**src/rtl/power_channel_ramp_if.sv**
```systemverilog
// Front-panel / measurement bundle for one power-supply channel.
//   master : encoder phases, channel enable and measured current out; setpoints,
//            mode, ramp status and output command in.
//   slave  : the channel controller side (power_channel_ramp).
// Signals
//   v_enc_a/b  voltage encoder quadrature phases (asynchronous)
//   i_enc_a/b  current encoder quadrature phases (asynchronous)
//   powered    channel enable
//   i_meas     measured output current
//   mode       0 = CV, 1 = CC
//   v_set      voltage setpoint
//   i_set      current setpoint
//   value_out  slew-limited output command for the DAC
//   ramping    1 while value_out has not yet reached its target
interface power_channel_ramp_if #(
   parameter int WIDTH = 18
);
   logic             v_enc_a;
   logic             v_enc_b;
   logic             i_enc_a;
   logic             i_enc_b;
   logic             powered;
   logic [WIDTH-1:0] i_meas;
   logic             mode;
   logic [WIDTH-1:0] v_set;
   logic [WIDTH-1:0] i_set;
   logic [WIDTH-1:0] value_out;
   logic             ramping;

   modport master (
      output v_enc_a, v_enc_b, i_enc_a, i_enc_b, powered, i_meas,
      input  mode, v_set, i_set, value_out, ramping
   );

   modport slave (
      input  v_enc_a, v_enc_b, i_enc_a, i_enc_b, powered, i_meas,
      output mode, v_set, i_set, value_out, ramping
   );
endinterface

```
**src/rtl/power_channel_ramp.sv**
```systemverilog
// Power-supply channel controller. Two quadrature encoders set the voltage and
// current setpoints, CV/CC mode is chosen from the measured current, and the
// DAC command value_out slews toward the active setpoint by at most RAMP_STEP
// per control tick. Control ticks come from a CLK_DIV clock divider.
// Ports
//   clk    system clock, everything on posedge
//   rst_n  synchronous active-low reset
//   bus    power_channel_ramp_if.slave: encoder phases, powered, i_meas in;
//          mode, v_set, i_set, value_out, ramping out
module power_channel_ramp #(
   parameter int WIDTH     = 18,
   parameter int CLK_DIV   = 5000,
   parameter int V_MAX     = 2**18-1,
   parameter int I_MAX     = 2**18-1,
   parameter int STEP      = 1,
   parameter int RAMP_STEP = 16
) (
   input  logic                  clk,
   input  logic                  rst_n,
   power_channel_ramp_if.slave   bus
);

   localparam int                      CNT_W  = (CLK_DIV > 2) ? $clog2(CLK_DIV) : 1;
   localparam logic [CNT_W-1:0]        CNT_LAST = CNT_W'(CLK_DIV - 1);
   localparam logic [WIDTH:0]          V_LIM  = (WIDTH+1)'(V_MAX);
   localparam logic [WIDTH:0]          I_LIM  = (WIDTH+1)'(I_MAX);
   localparam logic [WIDTH:0]          STEP_W = (WIDTH+1)'(STEP);
   localparam logic signed [WIDTH+1:0] RAMP_S = (WIDTH+2)'(RAMP_STEP);
   localparam logic [WIDTH-1:0]        RAMP_U = WIDTH'(RAMP_STEP);

   // Position of a phase pair {a,b} along the clockwise cycle 00,01,11,10.
   function automatic logic [1:0] gray_pos(input logic [1:0] code);
      logic [1:0] pos;
      case (code)
         2'b00:   pos = 2'd0;
         2'b01:   pos = 2'd1;
         2'b11:   pos = 2'd2;
         default: pos = 2'd3;
      endcase
      return pos;
   endfunction

   // Modulo-4 position difference: 1 = clockwise, 3 = counter-clockwise,
   // 0 = no movement, 2 = both phases changed (invalid, ignored).
   function automatic logic [1:0] enc_dir(input logic [1:0] prev, input logic [1:0] curr);
      return gray_pos(curr) - gray_pos(prev);
   endfunction

   // Setpoint step with saturation at 0 and lim; one guard bit keeps the
   // increment from wrapping before it is compared with the limit.
   function automatic logic [WIDTH-1:0] sat_step(input logic [WIDTH-1:0] val,
                                                 input logic [1:0]       dir,
                                                 input logic [WIDTH:0]   lim);
      logic [WIDTH:0] wide;
      wide = {1'b0, val};
      case (dir)
         2'd1: begin
            wide = wide + STEP_W;
            if (wide > lim) wide = lim;
         end
         2'd3:    wide = (wide < STEP_W) ? '0 : wide - STEP_W;
         default: wide = {1'b0, val};
      endcase
      return wide[WIDTH-1:0];
   endfunction

   // Slew limiter: signed distance to target decides between landing on the
   // target and moving a full RAMP_STEP, so it never overshoots or underflows.
   function automatic logic [WIDTH-1:0] ramp_next(input logic [WIDTH-1:0] cur,
                                                  input logic [WIDTH-1:0] tgt);
      logic signed [WIDTH+1:0] diff;
      diff = $signed({2'b00, tgt}) - $signed({2'b00, cur});
      if (diff > RAMP_S)       return cur + RAMP_U;
      else if (diff < -RAMP_S) return cur - RAMP_U;
      else                     return tgt;
   endfunction

   logic [CNT_W-1:0] cnt;
   logic             tick;
   logic [1:0]       v_enc_p0, v_enc_p1;
   logic [1:0]       i_enc_p0, i_enc_p1;
   logic [1:0]       v_hist, i_hist;
   logic             hist_vld;
   logic [WIDTH-1:0] v_set_r, i_set_r, value_r, target;
   logic             mode_r, ramping_r;

   assign tick = (cnt == CNT_LAST);

   // Stage p0/p1: two-flop synchronisers for the asynchronous encoder phases.
   always_ff @(posedge clk) begin
      v_enc_p0 <= {bus.v_enc_a, bus.v_enc_b};
      i_enc_p0 <= {bus.i_enc_a, bus.i_enc_b};
      v_enc_p1 <= v_enc_p0;
      i_enc_p1 <= i_enc_p0;
   end

   // Target from registered mode/setpoints; an unpowered channel aims at 0.
   always_comb begin
      target = '0;
      if (bus.powered) target = mode_r ? i_set_r : v_set_r;
   end

   // Control state: divider, encoder history, setpoints, mode and slew output.
   always_ff @(posedge clk) begin
      if (!rst_n) begin
         cnt       <= '0;
         hist_vld  <= 1'b0;
         v_hist    <= '0;
         i_hist    <= '0;
         v_set_r   <= '0;
         i_set_r   <= '0;
         mode_r    <= 1'b0;
         value_r   <= '0;
         ramping_r <= 1'b0;
      end else begin
         cnt       <= tick ? '0 : cnt + CNT_W'(1);
         ramping_r <= (value_r != target);
         // Power-off clears the command immediately, not on a tick.
         if (!bus.powered)  value_r <= '0;
         else if (tick)     value_r <= ramp_next(value_r, target);
         if (tick) begin
            // Compares against i_set before this tick's encoder update.
            mode_r   <= bus.powered & (bus.i_meas >= i_set_r);
            v_hist   <= v_enc_p1;
            i_hist   <= i_enc_p1;
            hist_vld <= 1'b1;
            // First tick after reset only primes the history.
            if (hist_vld) begin
               v_set_r <= sat_step(v_set_r, enc_dir(v_hist, v_enc_p1), V_LIM);
               i_set_r <= sat_step(i_set_r, enc_dir(i_hist, i_enc_p1), I_LIM);
            end
         end
      end
   end

   assign bus.mode      = mode_r;
   assign bus.v_set     = v_set_r;
   assign bus.i_set     = i_set_r;
   assign bus.value_out = value_r;
   assign bus.ramping   = ramping_r;

endmodule

```
**src/flat_wrapper.sv**
```systemverilog
// flat-port wrapper written by rule: the top's interface ports become plain ports
module power_channel_ramp_flat 
#(
   parameter int WIDTH     = 18,
   parameter int CLK_DIV   = 5000,
   parameter int V_MAX     = 2**18-1,
   parameter int I_MAX     = 2**18-1,
   parameter int STEP      = 1,
   parameter int RAMP_STEP = 16
)
  (clk, rst_n, bus_v_enc_a, bus_v_enc_b, bus_i_enc_a, bus_i_enc_b, bus_powered, bus_i_meas, bus_mode, bus_v_set, bus_i_set, bus_value_out, bus_ramping);
  power_channel_ramp_if #(.WIDTH(WIDTH)) bus_i ();
  input  logic clk;
  input  logic rst_n;
  input wire logic [$bits(bus_i.v_enc_a)-1:0] bus_v_enc_a;
  input wire logic [$bits(bus_i.v_enc_b)-1:0] bus_v_enc_b;
  input wire logic [$bits(bus_i.i_enc_a)-1:0] bus_i_enc_a;
  input wire logic [$bits(bus_i.i_enc_b)-1:0] bus_i_enc_b;
  input wire logic [$bits(bus_i.powered)-1:0] bus_powered;
  input wire logic [$bits(bus_i.i_meas)-1:0] bus_i_meas;
  output wire logic [$bits(bus_i.mode)-1:0] bus_mode;
  output wire logic [$bits(bus_i.v_set)-1:0] bus_v_set;
  output wire logic [$bits(bus_i.i_set)-1:0] bus_i_set;
  output wire logic [$bits(bus_i.value_out)-1:0] bus_value_out;
  output wire logic [$bits(bus_i.ramping)-1:0] bus_ramping;
  assign bus_i.v_enc_a = bus_v_enc_a;
  assign bus_i.v_enc_b = bus_v_enc_b;
  assign bus_i.i_enc_a = bus_i_enc_a;
  assign bus_i.i_enc_b = bus_i_enc_b;
  assign bus_i.powered = bus_powered;
  assign bus_i.i_meas = bus_i_meas;
  assign bus_mode = bus_i.mode;
  assign bus_v_set = bus_i.v_set;
  assign bus_i_set = bus_i.i_set;
  assign bus_value_out = bus_i.value_out;
  assign bus_ramping = bus_i.ramping;
  power_channel_ramp #(.WIDTH(WIDTH), .CLK_DIV(CLK_DIV), .V_MAX(V_MAX), .I_MAX(I_MAX), .STEP(STEP), .RAMP_STEP(RAMP_STEP)) u_core (.clk(clk), .rst_n(rst_n), .bus(bus_i));
endmodule
```
**config.mk**
```make
export PLATFORM = ihp-sg13g2
export DESIGN_NAME = power_channel_ramp_flat
export DESIGN_NICKNAME = d
export VERILOG_FILES = /design/src/rtl/power_channel_ramp_if.sv /design/src/rtl/power_channel_ramp.sv /design/src/flat_wrapper.sv
export SDC_FILE = /design/constraint.sdc
export NUM_CORES = 1
export LEC_CHECK = 0
export BUFFER_PORTS_ARGS = -buffer_cell sg13g2_buf_2
export CORE_MARGIN = 18
export CORE_UTILIZATION = 40
export DETAILED_ROUTE_END_ITERATION = 16
export PLACE_DENSITY = 0.56
export SLEW_MARGIN = 20
export SYNTH_ARGS = -nofsm -noshare
export SYNTH_HDL_FRONTEND = slang
export SYNTH_SLANG_ARGS = --single-unit
```
**constraint.sdc**
```tcl
create_clock -name clk -period 4.4 [get_ports clk]
set_clock_uncertainty 0.15 [all_clocks]
set_input_delay 1.1 -clock clk [delete_from_list [all_inputs] [get_ports clk]]
set_output_delay 1.1 -clock clk [all_outputs]
set_load 0.01 [all_outputs]
```
**ihp-sg13g2_excerpts/config.mk**
```make
# From ihp-sg13g2/config.mk (excerpt)
# The design's config.mk overrides what is set with ?=.
export DONT_USE_CELLS += \
sg13g2_lgcp_1 \
sg13g2_sighold \
sg13g2_slgcp_1 \
sg13g2_dfrbp_2
export IO_PLACER_V ?= Metal2
export IO_PLACER_H ?= Metal3
export MIN_ROUTING_LAYER    ?= Metal2
export MAX_ROUTING_LAYER    ?= Metal5
```
**ihp-sg13g2_excerpts/tech.lef**
```lef
# From ihp-sg13g2/lef/sg13g2_tech.lef (excerpt)
LAYER Metal1
  TYPE ROUTING ;
  DIRECTION HORIZONTAL ;
  PITCH 0.42 ;
  WIDTH 0.16 ;
END Metal1
LAYER Metal2
  TYPE ROUTING ;
  DIRECTION VERTICAL ;
  PITCH 0.48 ;
  WIDTH 0.20 ;
END Metal2
LAYER Metal3
  TYPE ROUTING ;
  DIRECTION HORIZONTAL ;
  PITCH 0.42 ;
  WIDTH 0.20 ;
END Metal3
LAYER Metal4
  TYPE ROUTING ;
  DIRECTION VERTICAL ;
  PITCH 0.48 ;
  WIDTH 0.20 ;
END Metal4
LAYER Metal5
  TYPE ROUTING ;
  DIRECTION HORIZONTAL ;
  PITCH 0.42 ;
  WIDTH 0.20 ;
END Metal5
# From ihp-sg13g2/lef/sg13g2_stdcell.lef (excerpt)
SITE CoreSite
  CLASS CORE ;
  SIZE 0.48 BY 3.78 ;
END CoreSite
```
**ihp-sg13g2_excerpts/setRC.tcl**
```tcl
# From ihp-sg13g2/setRC.tcl (excerpt)
# kohm/um and pF/um, for estimates until the routed wires are extracted.
set_layer_rc -layer Metal2 -resistance 2.53519E-03 -capacitance 1.69121E-04
set_layer_rc -layer Metal3 -resistance 1.54329E-03 -capacitance 1.82832E-04
set_layer_rc -layer Metal4 -resistance 6.31424E-04 -capacitance 1.66454E-04
set_layer_rc -layer Metal5 -resistance 6.84051E-04 -capacitance 8.57431E-05
set_wire_rc -signal -resistance 2.07259E-03 -capacitance 1.73072E-04
set_wire_rc -clock -resistance 2.48603E-03 -capacitance 1.44812E-04
```
**ihp-sg13g2_excerpts/cells.lib**
```liberty
/* An excerpt, not the whole library; the values are those that the flow read. Cells: for some kinds
   of gate, the type with the most instances after synthesis of run 1. It also covers part of the
   worst setup path after synthesis of run 1. Some of that path's arcs have their delay table, in
   full. Of an arc's conditions, only those that set its delay on the path are kept. Other cells,
   attributes and tables are omitted. */
/* ihp-sg13g2/lib/sg13g2_stdcell_typ_1p20V_25C.lib */
library (sg13g2_stdcell_typ_1p20V_25C) {
  delay_model : table_lookup;
  capacitive_load_unit (1,pf);
  leakage_power_unit : "1pW";
  time_unit : "1ns";
  voltage_unit : "1V";
  nom_temperature : 25;
  nom_voltage : 1.2;
  operating_conditions (sg13g2_stdcell_typ_1p20V_25C) {
    process : 1;
    temperature : 25;
    voltage : 1.2;
  }
  lu_table_template (TIMING_DELAY_7x7ds1) {
    variable_1 : input_net_transition;
    variable_2 : total_output_net_capacitance;
  }
  cell (sg13g2_a21oi_1) {
    area : 9.072;
    cell_leakage_power : 114.477;
    pin (Y) {
      direction : "output";
      function : "!((A1*A2)+B1)";
    }
    pin (A1) {
      direction : "input";
      capacitance : 0.00301392;
      rise_capacitance : 0.00298592;
      fall_capacitance : 0.00304192;
    }
    pin (A2) {
      direction : "input";
      capacitance : 0.00304949;
      rise_capacitance : 0.00309582;
      fall_capacitance : 0.00300316;
    }
    pin (B1) {
      direction : "input";
      capacitance : 0.00287829;
      rise_capacitance : 0.0029488;
      fall_capacitance : 0.00280779;
    }
  }
  cell (sg13g2_a221oi_1) {
    area : 14.5152;
    pin (Y) {
      direction : "output";
      function : "!((A1*A2)+(B1*B2)+C1)";
      timing () {
        related_pin : "A2";
        timing_sense : negative_unate;
        timing_type : combinational;
        when : "(A1 * !B1 * !B2 * !C1)";
        cell_fall (TIMING_DELAY_7x7ds1) {
          index_1 ("0.0186, 0.0966, 0.174, 0.3294, 0.6408, 1.263, 2.5074");
          index_2 ("0.001, 0.0234, 0.039, 0.0648, 0.108, 0.18, 0.3");
          values ( \
            "0.0552026, 0.155315, 0.220844, 0.327872, 0.505909, 0.801355, 1.29329", \
            "0.0883934, 0.192661, 0.25844, 0.365528, 0.543579, 0.839288, 1.33081", \
            "0.112074, 0.226075, 0.293782, 0.401708, 0.579876, 0.87565, 1.36818", \
            "0.147756, 0.282244, 0.356759, 0.470356, 0.651347, 0.947513, 1.43954", \
            "0.198737, 0.371859, 0.460826, 0.589753, 0.785599, 1.09101, 1.58485", \
            "0.266986, 0.505638, 0.619567, 0.780686, 1.01003, 1.34929, 1.86871", \
            "0.356952, 0.690319, 0.850505, 1.06355, 1.35743, 1.76887, 2.35952" \
          );
        }
      }
    }
    pin (A1) {
      direction : "input";
      capacitance : 0.00296655;
      rise_capacitance : 0.00294125;
      fall_capacitance : 0.00299185;
    }
    pin (A2) {
      direction : "input";
      capacitance : 0.00300247;
      rise_capacitance : 0.00305076;
      fall_capacitance : 0.00295419;
    }
    pin (B1) {
      direction : "input";
      capacitance : 0.00292453;
      rise_capacitance : 0.00291621;
      fall_capacitance : 0.00293285;
    }
    pin (B2) {
      direction : "input";
      capacitance : 0.00302059;
      rise_capacitance : 0.00308525;
      fall_capacitance : 0.00295594;
    }
    pin (C1) {
      direction : "input";
      capacitance : 0.0028559;
      rise_capacitance : 0.00293337;
      fall_capacitance : 0.00277843;
    }
  }
  cell (sg13g2_nand2_1) {
    area : 7.2576;
    cell_leakage_power : 81.2456;
    pin (Y) {
      direction : "output";
      function : "!(A*B)";
    }
    pin (A) {
      direction : "input";
      capacitance : 0.00288593;
      rise_capacitance : 0.00292764;
      fall_capacitance : 0.00284422;
    }
    pin (B) {
      direction : "input";
      capacitance : 0.00297812;
      rise_capacitance : 0.00309603;
      fall_capacitance : 0.0028602;
    }
  }
  cell (sg13g2_nor2_1) {
    area : 7.2576;
    cell_leakage_power : 82.9235;
    pin (Y) {
      direction : "output";
      function : "!(A+B)";
    }
    pin (A) {
      direction : "input";
      capacitance : 0.00304068;
      rise_capacitance : 0.00301218;
      fall_capacitance : 0.00306918;
    }
    pin (B) {
      direction : "input";
      capacitance : 0.00291906;
      rise_capacitance : 0.00299277;
      fall_capacitance : 0.00284534;
    }
  }
  cell (sg13g2_nor2b_1) {
    area : 9.072;
    pin (Y) {
      direction : "output";
      function : "!(A+!B_N)";
      timing () {
        related_pin : "B_N";
        timing_sense : positive_unate;
        timing_type : combinational;
        cell_rise (TIMING_DELAY_7x7ds1) {
          index_1 ("0.0186, 0.0966, 0.174, 0.3294, 0.6408, 1.263, 2.5074");
          index_2 ("0.001, 0.0234, 0.039, 0.0648, 0.108, 0.18, 0.3");
          values ( \
            "0.0718906, 0.203199, 0.292994, 0.441362, 0.689935, 1.10338, 1.79305", \
            "0.105429, 0.236985, 0.327056, 0.475574, 0.724119, 1.13847, 1.82787", \
            "0.126989, 0.258726, 0.348764, 0.49739, 0.746092, 1.15988, 1.85035", \
            "0.15766, 0.290193, 0.380441, 0.529099, 0.777586, 1.19165, 1.88131", \
            "0.199678, 0.335331, 0.425212, 0.574097, 0.822785, 1.23694, 1.92687", \
            "0.257633, 0.399417, 0.489182, 0.638048, 0.887326, 1.3009, 1.99071", \
            "0.33249, 0.488753, 0.578974, 0.728364, 0.977157, 1.39116, 2.08124" \
          );
        }
      }
    }
    pin (A) {
      direction : "input";
      capacitance : 0.00292348;
      rise_capacitance : 0.00299738;
      fall_capacitance : 0.00284958;
    }
    pin (B_N) {
      direction : "input";
      capacitance : 0.00226593;
      rise_capacitance : 0.00229613;
      fall_capacitance : 0.00223574;
    }
  }
  cell (sg13g2_o21ai_1) {
    area : 9.072;
    cell_leakage_power : 126.64;
    pin (Y) {
      direction : "output";
      function : "!((A1+A2)*B1)";
    }
    pin (A1) {
      direction : "input";
      capacitance : 0.00337155;
      rise_capacitance : 0.00346418;
      fall_capacitance : 0.00327892;
    }
    pin (A2) {
      direction : "input";
      capacitance : 0.0033406;
      rise_capacitance : 0.00352754;
      fall_capacitance : 0.00315366;
    }
    pin (B1) {
      direction : "input";
      capacitance : 0.00320963;
      rise_capacitance : 0.00329962;
      fall_capacitance : 0.00311964;
    }
  }
  cell (sg13g2_xnor2_1) {
    area : 14.5152;
    pin (Y) {
      direction : "output";
      function : "!(A^B)";
      timing () {
        related_pin : "B";
        timing_sense : non_unate;
        timing_type : combinational;
        cell_rise (TIMING_DELAY_7x7ds1) {
          index_1 ("0.0186, 0.0966, 0.174, 0.3294, 0.6408, 1.263, 2.5074");
          index_2 ("0.001, 0.0234, 0.039, 0.0648, 0.108, 0.18, 0.3");
          values ( \
            "0.04714, 0.18021, 0.270233, 0.418857, 0.667403, 1.08137, 1.77114", \
            "0.0754391, 0.216223, 0.306536, 0.455278, 0.70431, 1.11826, 1.80917", \
            "0.0931871, 0.250497, 0.341779, 0.490536, 0.739384, 1.15429, 1.84316", \
            "0.117208, 0.310498, 0.410206, 0.56315, 0.812356, 1.22616, 1.91621", \
            "0.149833, 0.402467, 0.524303, 0.697577, 0.959387, 1.37655, 2.06584", \
            "0.191337, 0.52849, 0.685582, 0.903255, 1.20989, 1.66133, 2.36013", \
            "0.243792, 0.692733, 0.905899, 1.19166, 1.58563, 2.13011, 2.91259" \
          );
        }
      }
    }
    pin (A) {
      direction : "input";
      capacitance : 0.00562179;
      rise_capacitance : 0.00565498;
      fall_capacitance : 0.0055886;
    }
    pin (B) {
      direction : "input";
      capacitance : 0.00508831;
      rise_capacitance : 0.00510961;
      fall_capacitance : 0.00506701;
    }
  }
}
```
==> Word level (Yosys, flattened, before mapping) <==
Index checks and enable logic that the tools add are counted.
{ "totals": {"regBits": 82, "latchBits": 0, "ram_bits": 0, "romBits": 0, "inputBits": 25, "output_inout_bits": 56, "wordCells": 82, "n_memories": 0} }
{ "op_classes": {"n_addsub": 10, "mul": 0, "n_div": 0, "order_cmp": 7, "n_eq_ne": 14, "shift": 0, "n_mux": 26, "bitwise_logic": 2, "n_reduce_logical": 10} }
{ "op_table": {"columns": ["cell", "n"], "rows": [
  ["18-bit two-way mux", 8],
  ["18-bit case mux with 2 select lines", 2],
  ["18-bit by 1-bit adder with 19-bit output, second input constant", 2],
  ["19-bit by 18-bit greater-than comparator with 1-bit output, second input constant", 2],
  ["18-bit by 1-bit less-than comparator with 1-bit output, second input constant", 2],
  ["18-bit by 1-bit subtractor with 18-bit output, second input constant", 2],
  ["2-bit two-way mux", 12],
  ["2-bit case mux with 3 select lines", 4],
  ["20-bit by 6-bit greater-than comparator with 1-bit output, second input constant", 1],
  ["20-bit by 5-bit less-than comparator with 1-bit output, second input constant", 1],
  ["18-bit by 18-bit subtractor with 19-bit output", 1],
  ["18-bit by 5-bit adder with 18-bit output, second input constant", 1],
  ["18-bit >= comparator", 1],
  ["18-bit inequality test", 1],
  ["18-bit by 5-bit subtractor with 18-bit output, second input constant", 1],
  ["13-bit by 1-bit adder with 13-bit output, second input constant", 1],
  ["13-bit equality test, second input constant", 1],
  ["2-bit by 1-bit equality test with 1-bit output, second input constant", 6],
  ["2-bit equality test, second input constant", 6],
  ["2-bit zero test", 4],
  ["3-bit AND reduction", 2],
  ["2-bit nonzero test", 2],
  ["2-bit subtractor", 2],
  ["2-bit AND reduction", 1],
  ["3 further kinds", 3]
]} }

==> Logic depth before layout (Yosys ltp) <==
Gate-level depths: netlist of run 1.
{ "depth": {"word_depth": 9, "ltp_mapped": 22, "depth_no_buf": 14} }

==> Worst setup path after synthesis of run 1 <==
OpenSTA, ideal clock, no wires.
{ "synth_timing": {"kind": "in2reg", "start": "input port bus_powered", "end": "register u_core.value_r[10] (netlist: u_core.bus.value_out[10])", "setup_time_ns": 0.139, "arrival_ns": 3.222, "required_ns": 4.111, "setup_slack_ns": 0.889, "cell_stages": 18, "path_buffers": 6, "path_cell_list": "buf_8 -> nor2b_1 -> a22oi_1 -> a221oi_1 -> buf_2 -> a221oi_1 -> buf_2 -> or2_1 -> buf_2 -> a22oi_1 -> xnor2_1 -> and4_1 -> a221oi_1 -> nor4_2 -> buf_2 -> buf_4 -> o21ai_1 -> a221oi_1"} }
{ "synth_via": {"elab_chain_cells": 5, "word_cells_on_any_way": 7, "classes_between": "add/sub (1); order compare (2); mux (3); reduce/logical (1)"} }
{ "synth_rtl": {"columns": ["element", "line", "text"], "rows": [
  ["start, declared", "flat_wrapper.sv:19", "input wire logic [$bits(bus_i.powered)-1:0] bus_powered;"],
  ["18-bit two-way mux", "power_channel_ramp.sv:100", "if (bus.powered) target = mode_r ? i_set_r : v_set_r;"],
  ["18-bit by 18-bit subtractor with 19-bit output", "power_channel_ramp.sv:72", "diff = $signed({2'b00, tgt}) - $signed({2'b00, cur});"],
  ["20-bit by 5-bit less-than comparator with 1-bit output", "power_channel_ramp.sv:74", "else if (diff < -RAMP_S) return cur - RAMP_U;"],
  ["18-bit two-way mux", "power_channel_ramp.sv:74", null],
  ["18-bit two-way mux", "power_channel_ramp.sv:73", "if (diff > RAMP_S) return cur + RAMP_U;"],
  ["end signal, assigned", "power_channel_ramp.sv:120", "else if (tick) value_r <= ramp_next(value_r, target);"],
  ["end, declared", "power_channel_ramp.sv:84", "logic [WIDTH-1:0] v_set_r, i_set_r, value_r, target;"]
]} }
Parallel ways exist; a longest one is shown, timed or not.
A chain may end at the register's enable or synchronous reset.

==> Worst setup path after layout of run 1 <==
{ "layout_timing": {"start": "input port bus_powered", "end": "register u_core.value_r[9] (netlist: u_core.bus.value_out[9])"} }
Same word-level chain as after synthesis.

==> The excerpt's cells in the synthesized netlist of run 1 <==
{ "synth_cells_by_type": {"columns": ["cell", "n", "total_area_um2"], "rows": [
  ["o21ai_1", 126, 1143.1],
  ["nand2_1", 120, 870.9],
  ["a21oi_1", 110, 997.9],
  ["nor2_1", 104, 754.8],
  ["a221oi_1", 33, 479.0],
  ["xnor2_1", 31, 450.0],
  ["nor2b_1", 24, 217.7],
  ["types not in the excerpt (29)", 615, 9577.2],
  ["all cells", 1163, 14490.6]
]} }

==> Worst setup path after synthesis of run 1, arc by arc <==
OpenSTA, ideal clock, no wires.
{ "synth_path_start": {"kind": "in2reg", "port_arrival_ns": 1.1000} }
{ "synth_arcs": {"columns": ["cell", "pins", "edge_in_out", "input_slew_ns", "output_load_pF", "arc_delay_ns"], "rows": [
  ["buf_8", "A to X", "rise to rise", 0.0000, 0.0332, 0.0594],
  ["nor2b_1", "B_N to Y", "rise to rise", 0.0291, 0.0088, 0.1223],
  ["a22oi_1", "A2 to Y", "rise to fall", 0.0987, 0.0058, 0.1012],
  ["a221oi_1", "A2 to Y", "fall to rise", 0.0680, 0.0027, 0.1526],
  ["buf_2", "A to X", "rise to rise", 0.1050, 0.0151, 0.1181],
  ["a221oi_1", "A2 to Y", "rise to fall", 0.0454, 0.0026, 0.0738],
  ["buf_2", "A to X", "fall to fall", 0.0685, 0.0151, 0.1034],
  ["or2_1", "A to X", "fall to fall", 0.0375, 0.0026, 0.1044],
  ["buf_2", "A to X", "fall to fall", 0.0307, 0.0118, 0.0812],
  ["a22oi_1", "A1 to Y", "fall to rise", 0.0317, 0.0117, 0.1222],
  ["xnor2_1", "B to Y", "rise to rise", 0.1379, 0.0110, 0.1520],
  ["and4_1", "A to X", "rise to rise", 0.1349, 0.0093, 0.1870],
  ["a221oi_1", "B2 to Y", "rise to fall", 0.0643, 0.0058, 0.0889],
  ["nor4_2", "A to Y", "fall to rise", 0.0910, 0.0082, 0.1780],
  ["buf_2", "A to X", "rise to rise", 0.1330, 0.0296, 0.1498],
  ["buf_4", "A to X", "rise to rise", 0.0732, 0.0333, 0.1267],
  ["o21ai_1", "A1 to Y", "rise to fall", 0.0515, 0.0030, 0.0663],
  ["a221oi_1", "A2 to Y", "fall to rise", 0.0511, 0.0014, 0.1349]
]} }
{ "synth_path_end": {"arrival_ns": 3.2222, "required_ns": 4.1109, "setup_slack_ns": 0.8887} }

==> results of run 1 <==
==> worst reg2reg max path, stage by stage (launching register included) <==
cell and delay [ns]:
dfrbpq_1 0.28, buf_1 0.26, buf_1 0.17, mux2_1 0.25
a21oi_1 0.25, nor3_2 0.10, a221oi_1 0.25, nor2_1 0.13
a22oi_1 0.18, nand4_1 0.15, nor3_1 0.20, nand4_1 0.22
a21o_1 0.27, buf_1 0.19, a21oi_1 0.09, or2_1 0.09
o21ai_1 0.05, nor4_1 0.15
==> cells by family (layout without fill, tap and decap cells) <==
kind of cell              count (synthesis)  after routing  share of synthesized area [%]
and+or+nand+nor                         518            518                           31.8
AOI/OAI and AO/OA                       320            320                           22.3
buffers and inverters                   161            249                           9.04
DFF                                      82             82                           27.7
xor gates and xnor gates                 41             41                           4.11
muxes                                    40             40                           5.02
other                                     1             82                         0.0501
==> registers in the layout, summed over array words and instances (netlist names) <==
| signal | cells |
|---|---|
| u_core.bus.i_set | 18 |
| u_core.bus.mode | 1 |
| u_core.bus.ramping | 1 |
| u_core.bus.v_set | 18 |
| u_core.bus.value_out | 18 |
| u_core.cnt | 13 |
| u_core.hist_vld | 1 |
| u_core.i_enc_p0 | 2 |
| u_core.i_enc_p1 | 2 |
| u_core.i_hist | 2 |
| u_core.v_enc_p0 | 2 |
| u_core.v_enc_p1 | 2 |
| u_core.v_hist | 2 |
==> Yosys cell counts, drive strengths merged <==
cell type  number
nor3           45
mux2           40
inv            48
and3           16
tiehi           1
or4             9
and2           41
nor4           20
nand2b         32
nand4          34
nand2         123
a221oi         33
or2            12
nand3          42
a21o           21
xnor2          31
buf           113
o21ai         126
a21oi         114
dfrbpq         82
or3             6
a22oi          26
nor2b          24
and4            3
xor2           10
nor2          104
nand3b          7
==> path summary, 6_finish.rpt <==
| check | from | to | slack (ns) | depth (start not counted) |
|---|---|---|---|---|
| setup / recovery | bus_powered | u_core.bus.value_out[9]$_SDFFE_PN0P_ | 0.36 | 19 |
| hold reg to reg | u_core.i_enc_p0[1]$_DFF_P_ | u_core.i_enc_p1[1]$_DFF_P_ | 0.04 | 0 |
| hold / removal | u_core.i_enc_p0[1]$_DFF_P_ | u_core.i_enc_p1[1]$_DFF_P_ | 0.04 | 0 |
| setup reg to reg | u_core.bus.mode$_SDFFE_PN0P_ | u_core.bus.value_out[9]$_SDFFE_PN0P_ | 0.84 | 17 |
==> final cells by class <==
class	count	area share, %
clock buffers	17	4.61
multi-input cells	919	56.3
flip-flops and latches	82	24.7
repair buffers	170	8.60
clock inverters	14	0.469
inverters	48	1.61
tie cells	82	3.66
==> cells in the final DEF (no fill, tap or decap) <==
cell / instances
a21o_1: 21
a21oi_1: 110
a21oi_2: 4
a221oi_1: 33
a22oi_1: 26
and2_1: 41
and3_1: 16
and4_1: 3
buf_1: 88
buf_16: 16
buf_2: 81
buf_8: 2
dfrbpq_1: 82
inv_1: 62
mux2_1: 39
mux2_2: 1
nand2_1: 120
nand2_2: 3
nand2b_1: 32
nand3_1: 42
nand3b_1: 7
nand4_1: 34
nor2_1: 104
nor2b_1: 24
nor3_1: 44
nor3_2: 1
nor4_1: 17
nor4_2: 3
o21ai_1: 126
or2_1: 12
or3_1: 6
or4_1: 9
tiehi: 82
xnor2_1: 31
xor2_1: 10
==> report_power, final <==
| group | switching [mW] | internal [mW] | total, mW |
|---|---|---|---|
| logic | 0.0381 | 0.0198 | 0.0580 |
| clock network | 0.276 | 0.554 | 0.830 |
| registers | 0.00258 | 1.01 | 1.02 |
==> through the flow <==
stage | power [mW] | setup WS, ns | area (um^2) | hold slack (ns) | instances
2_1_floorplan | 1.06 | 0.889 | 15100 | 0.0336 | 1244
3_3_place_gp | 1.08 | 0.178 | 15400 | 0.0342 | 1301
3_5_place_dp | 1.08 | 0.157 | 15400 | 0.0361 | 1301
4_1_cts | 1.92 | 0.482 | 16300 | 0.0443 | 1332
5_1_grt | 1.96 | 0.240 | 16300 | 0.0466 | 1332
6_report | 1.90 | 0.359 | 16300 | 0.0427 | 1332
==> routing by layer <==
metal / part of all wire, % / vias to the layer above / global-route usage, %
Metal1: - / 4400 / -
Metal2: 53 / 3939 / 23.6
Metal3: 43 / 258 / 14.5
Metal4: 4.1 / 6 / 0.0599
Metal5: 0.22 / - / 0
==> impl_results.md, run 1 <==
- WL/cell: 27.0 um
- Die Ht: 226 um
- FF/Latch Area: ~0.0040 mm^2
- Critical path required time: 4.40 ns
- Routed Metal2 length: approximately 19,000 um
- CTS resizes: 0
- Routed Antenna Nets: 0
- Core Region: 0.0359 mm^2
- Crit path buffers/inverters: 6
- Critical path arrival: between 4 and 5 ns
- CP max stage delay: 0.38 ns
- Most used cell, CP: buf_1
- Final setup TNS: 0 ns
- Vias in the first global route: 8,403
- RSZ-0062 raised after global routing: false
- Drt pass-1 iters: 5
- Sequential area share after synthesis: 27.7%
- Synthesis-to-finish area growth: 12.2%
- Fmax achieved: 247 MHz
- GR Overflow Total: 0
- Failing checks: fanout limit
- Metal4 Wirelength: between 1000 and 1500 um
- Max-fanout violation count: 1
- # port buffers: 80
- Crit Path Category: in2reg
- DR WL Metal3: 15,500 um
- Slew @ Worst Pin: 0.455 ns
- CTS tree: built
- Die W: 226 um
- Share of cells above drive strength 1: under 10%
- CTS Buf Count: 17
- Clock transition at path regs: approximately 0.03 ns
- DR vias/cell: between 6 and 7
- Post-layout min period: 4.04 ns
- Pwr/cell area: 117 mW/mm^2
- Final net count: 1,345
- Share of the synthesized area in the top cell type: 27.7%
- Initial Util: slightly above 40%
- Gpl congestion: 0.482
- Cell family with most CP delay: simple AND/OR/NAND/NOR gates
- Row Count: 50
- Final Cycle Share: between 90% and 100%
- Synthesized area: 0.0145 mm^2
- Synth top area cells: dfrbpq_1, o21ai_1, a21oi_1, nand2_1, nor2_1
- # diodes: 0
- Die area: 0.0512 mm^2
- #FFs+latches synth: 82
- Total track usage: 9.30%
- First-pass GRT wire length: around 56,000 um
- DRC viols: 0
- Clock Latency Late Sink: 0.30 ns
- Slowest cell on crit path: nor4_1
- Status: complete, but fails checks
- Synth cell types: 36
- Clk sinks: 82
- VDD IR max: 5040 uV
- Tap Cells: 0
- Synth Instances: between 1,000 and 1,500
- Clk buf depth: 2
- Initial DRC Count: 687
- # Max-Cap Violations: 0
- Syn Area/Cell: 12.5 um^2
- Routed WL: ~36,000 um
- Fillers: 2,362
- Worst-path cell chain: buf_2, buf_8, buf_1, buf_1, buf_1, a21oi_1, nor4_1, or3_1, nand3_1, a21oi_1, nand2_1, nor3_1, nand4_1, a21o_1, buf_1, a21oi_1, or2_1, o21ai_1, nor4_1
- H-tree depth: 4
- Hold Vio Cnt, Final: 0
- Leakage: roughly 1300 nW
- Slew Limit Fails: 0
- # setup viols final: 0
- Worst Hold Class: reg2reg
- # IOs: between 80 and 90
- Synth area leader: dfrbpq_1
- CTS Hold Buffers Added: 0
- Worst Setup Start Kind: input pin
- Area occupied by multi-input gates: 0.00916 mm^2
- Post-DP HPWL: 28,800 um
- Clock root cell: buf_8
- DR vias: approximately 8,600
- Worst setup EP type: register
- Initial antenna violation count: 0
- Largest net degree at the start of global routing: 17
- Critical path fanouts, max: 8
- # Post-CTS Setup Buffers: 0
- Slew HR: around 82%
- Yosys warns: 1
- Post-layout util: 45.2%
Note: power is estimated with default switching activity, not from simulation.
==> run 2: changes to the inputs <==
- PLACE_DENSITY: 0.56 -> unset
- PLACE_DENSITY_LB_ADDON: unset -> 0.15
- clock period: 4.4 -> 4.22 ns (I/O delays scaled with it)
==> run 2 against run 1 <==
The run still ends with fanout limit unresolved. Core utilization rose by 0.11 points. Sequential power up 4%. Via count about the same. Combinational power grew 5.0%. Non-clock buffer count rose by 4. Critical path depth stayed put. Critical path type unchanged. Largest power group unchanged.
==> impl_results.md, run 2 (synthesized netlist as in run 1, its figures left out) <==
- Status: complete, but fails checks
- Failing checks: fanout limit
- CTS resizes: 0 (unchanged)
- Internal cell power: 1.65 mW (+4.3%)
- Initial antenna violation count: 0 (unchanged)
- Comb pwr share: 3.1% (about the same)
- Core Region: 0.0359 mm^2 (unchanged)
- Final Cycle Share: 90.7%
- # diodes: 0 (unchanged)
- Sequential power share: 53.2% (about the same)
- Most frequent cells in the layout: o21ai_1, nand2_1, a21oi_1, nor2_1, buf_1
- Clock root cell: buf_8
- DRC viols: 0 (unchanged)
- Worst R2R Path Depth: 17 (unchanged)
- CTS tree: built
- Worst r2r src: u_core.bus.mode$_SDFFE_PN0P_
- Routed Antenna Nets: 0 (unchanged)
- Hold Vio Cnt, Final: 0 (unchanged)
- # Post-CTS Setup Buffers: 0 (unchanged)
- Clock Latency Late Sink: 0.30 ns (about the same)
- Max-fanout violation count: 1 (unchanged)
- Placed cell areas: 0.0155 mm^2 (+0.25%)
- # port buffers: 80 (unchanged)
- Synthesis-to-finish area growth: 12.4%
- # IOs: 81 (unchanged)
- Routed Metal2 length: 18,300 um (-3.1%)
- Clk buf depth: 2 (unchanged)
- GR Overflow Total: 0 (unchanged)
- Total power: 1.99 mW (+4.5%)
- Leakage: 1280 nW (+0.77%)
- Routed WL: 35,600 um (-1.1%)
- Row Count: 50 (unchanged)
- RSZ-0062 raised after global routing: false
- Final setup TNS: 0 ns (unchanged)
- Initial Util: 40.3% (unchanged)
- Worst Hold Class: reg2reg
- Critical Path Stages: 19 (unchanged)
- # setup viols final: 0 (unchanged)
- Clk sinks: 82 (unchanged)
- Top sig layer: Metal5
- Clock network power share: 43.7% (about the same)
- Clock transition at path regs: 0.03 ns (about the same)
- # Max-Cap Violations: 0 (unchanged)
- CTS Buf Count: 17 (unchanged)
- Critical Path Sink: u_core.bus.value_out[9]$_SDFFE_PN0P_
- Vias in the first global route: 8,419 (+0.19%)
- CTS Hold Buffers Added: 0 (unchanged)
- P_sw: 0.334 mW (+5.6%)
- Tap Cells: 0 (unchanged)
- Post-layout min period: 3.83 ns
- Die Ht: 226 um (unchanged)
- Most used cell, CP: a21oi_1
- Die W: 226 um (unchanged)
- Initial DRC Count: 597 (-13%)
- Slowest cell on crit path: nor4_1
- Dpl cells: 1,305 (+0.31%)
- Worst-path cell chain: buf_2, buf_8, buf_1, buf_2, buf_1, a21oi_1, nor4_1, or3_1, nand3_1, a21oi_1, nand2_1, nor3_1, nand4_1, a21o_1, buf_4, a21oi_1, or2_1, o21ai_1, nor4_1
- Critical path arrival: 3.82 ns (-0.23 ns)
- Pwr/cell area: 122 mW/mm^2 (+4.3%)
- Worst Setup Start Kind: input pin
- Final non-filler cell area: 0.0163 mm^2 (+0.23%)
- DR vias/cell: 6.44 (-0.22%)
- Crit path buffers/inverters: 6 (unchanged)
- Sw frac: 16.8% (+0.17 points)
- Slew Limit Fails: 0 (unchanged)
- Hold depth: 0 (unchanged)
- Gpl congestion: 0.491 (+1.9%)
- Die area: 0.0512 mm^2 (unchanged)
- First-pass GRT wire length: 54,800 um (-1.8%)
- Commonest non-fill, non-tap cell in the layout: o21ai_1
- CP startpoint: bus_powered
- Fmax achieved: about 260 MHz
- Reg-to-reg endpoint: u_core.bus.value_out[9]$_SDFFE_PN0P_
- Total track usage: 9.19% (-0.11 points)
- Slew HR: 74.7% (-7.2 points)
- CP max stage delay: 0.32 ns (-0.06 ns)
- DR WL Metal3: 15,500 um (-0.41%)
- Crit Path Category: in2reg
- Critical path required time: 4.22 ns (-0.18 ns)
- Post-DP HPWL: 28,400 um (-1.5%)
- Largest net degree at the start of global routing: 17 (unchanged)
- Share of cells above drive strength 1: 8.46% (+0.12 points)
- Drt pass-1 iters: 5 (unchanged)
- Worst setup EP type: register
- Metal4 Wirelength: 1770 um (+21%)
- Hold Slack: 0.0419 ns (-0.000778 ns)
- WL/cell: 26.6 um (-1.4%)
- Fin cells: 1,336 (+0.30%)
- Critical path fanouts, max: 8 (unchanged)
- Final net count: 1,349 (+0.30%)
- R2r setup slk: 0.66 ns (-0.18 ns)
- VDD IR max: 3210 uV (-36%)
- Cell family with most CP delay: simple AND/OR/NAND/NOR gates
- Slew @ Worst Pin: 0.636 ns (+0.181 ns)
- H-tree depth: 4 (unchanged)
- DR vias: 8,610 (+0.081%)
run 2: cell count changes in the layout (fill, tap and decap cells not counted), sizes merged:
cell and change:
buf +4
run 2: cell type report:
cell class | instances | area (um^2)
multi-input cells | 919 | 9160
inverters | 48 | 261
clock inverters | 14 | 76.2
clock buffers | 17 | 749
repair buffers | 174 | 1440
tie cells | 82 | 595
flip-flops and latches | 82 | 4020
fillers | 2316 | 19600
run 2: metal layers:
layer / vias to the layer above / GRT usage (%)
Metal5: - / 0
Metal4: 4 / 0.462
Metal3: 270 / 14.4
Metal2: 3931 / 22.9
Metal1: 4405 / -
run 2: how the worst min path moves through the flow:
stage	from	end
2_1_floorplan	u_core.i_enc_p0[0]$_DFF_P_	u_core.i_enc_p1[0]$_DFF_P_
3_3_place_gp	u_core.i_enc_p0[0]$_DFF_P_	u_core.i_enc_p1[0]$_DFF_P_
3_5_place_dp	u_core.i_enc_p0[1]$_DFF_P_	u_core.i_enc_p1[1]$_DFF_P_
4_1_cts	u_core.i_enc_p0[0]$_DFF_P_	u_core.i_enc_p1[0]$_DFF_P_
5_1_grt	u_core.i_enc_p0[1]$_DFF_P_	u_core.i_enc_p1[1]$_DFF_P_
6_report	u_core.i_enc_p0[1]$_DFF_P_	u_core.i_enc_p1[1]$_DFF_P_
run 2: worst register-to-register path, stage by stage (launching register included):
cell	delay (ns)
dfrbpq_1	0.23
buf_1	0.21
buf_1	0.24
mux2_1	0.22
nand2_1	0.19
xnor2_1	0.26
or4_1	0.25
nor3_1	0.21
mux2_1	0.17
nand2_1	0.07
nor3_1	0.20
nand4_1	0.22
a21o_1	0.26
buf_4	0.14
a21oi_1	0.07
or2_1	0.08
o21ai_1	0.05
nor4_1	0.17
run 2: stage by stage:
stage          util, %  setup slack, ns
6_report          45.3            0.394
3_5_place_dp      43.1            0.141
3_3_place_gp      43.1            0.231
2_1_floorplan        -            0.754
5_1_grt           45.3            0.227
4_1_cts           45.3            0.473
run 2: power groups by stage:
stage               combinational (mW)  clock (mW)  sequential (mW)
finish                          0.0609       0.870             1.06
global route                    0.0686       0.924             1.06
CTS                             0.0598       0.888             1.06
detailed placement              0.0595           0             1.07
global placement                0.0591           0             1.07
floorplan                       0.0406           0             1.07
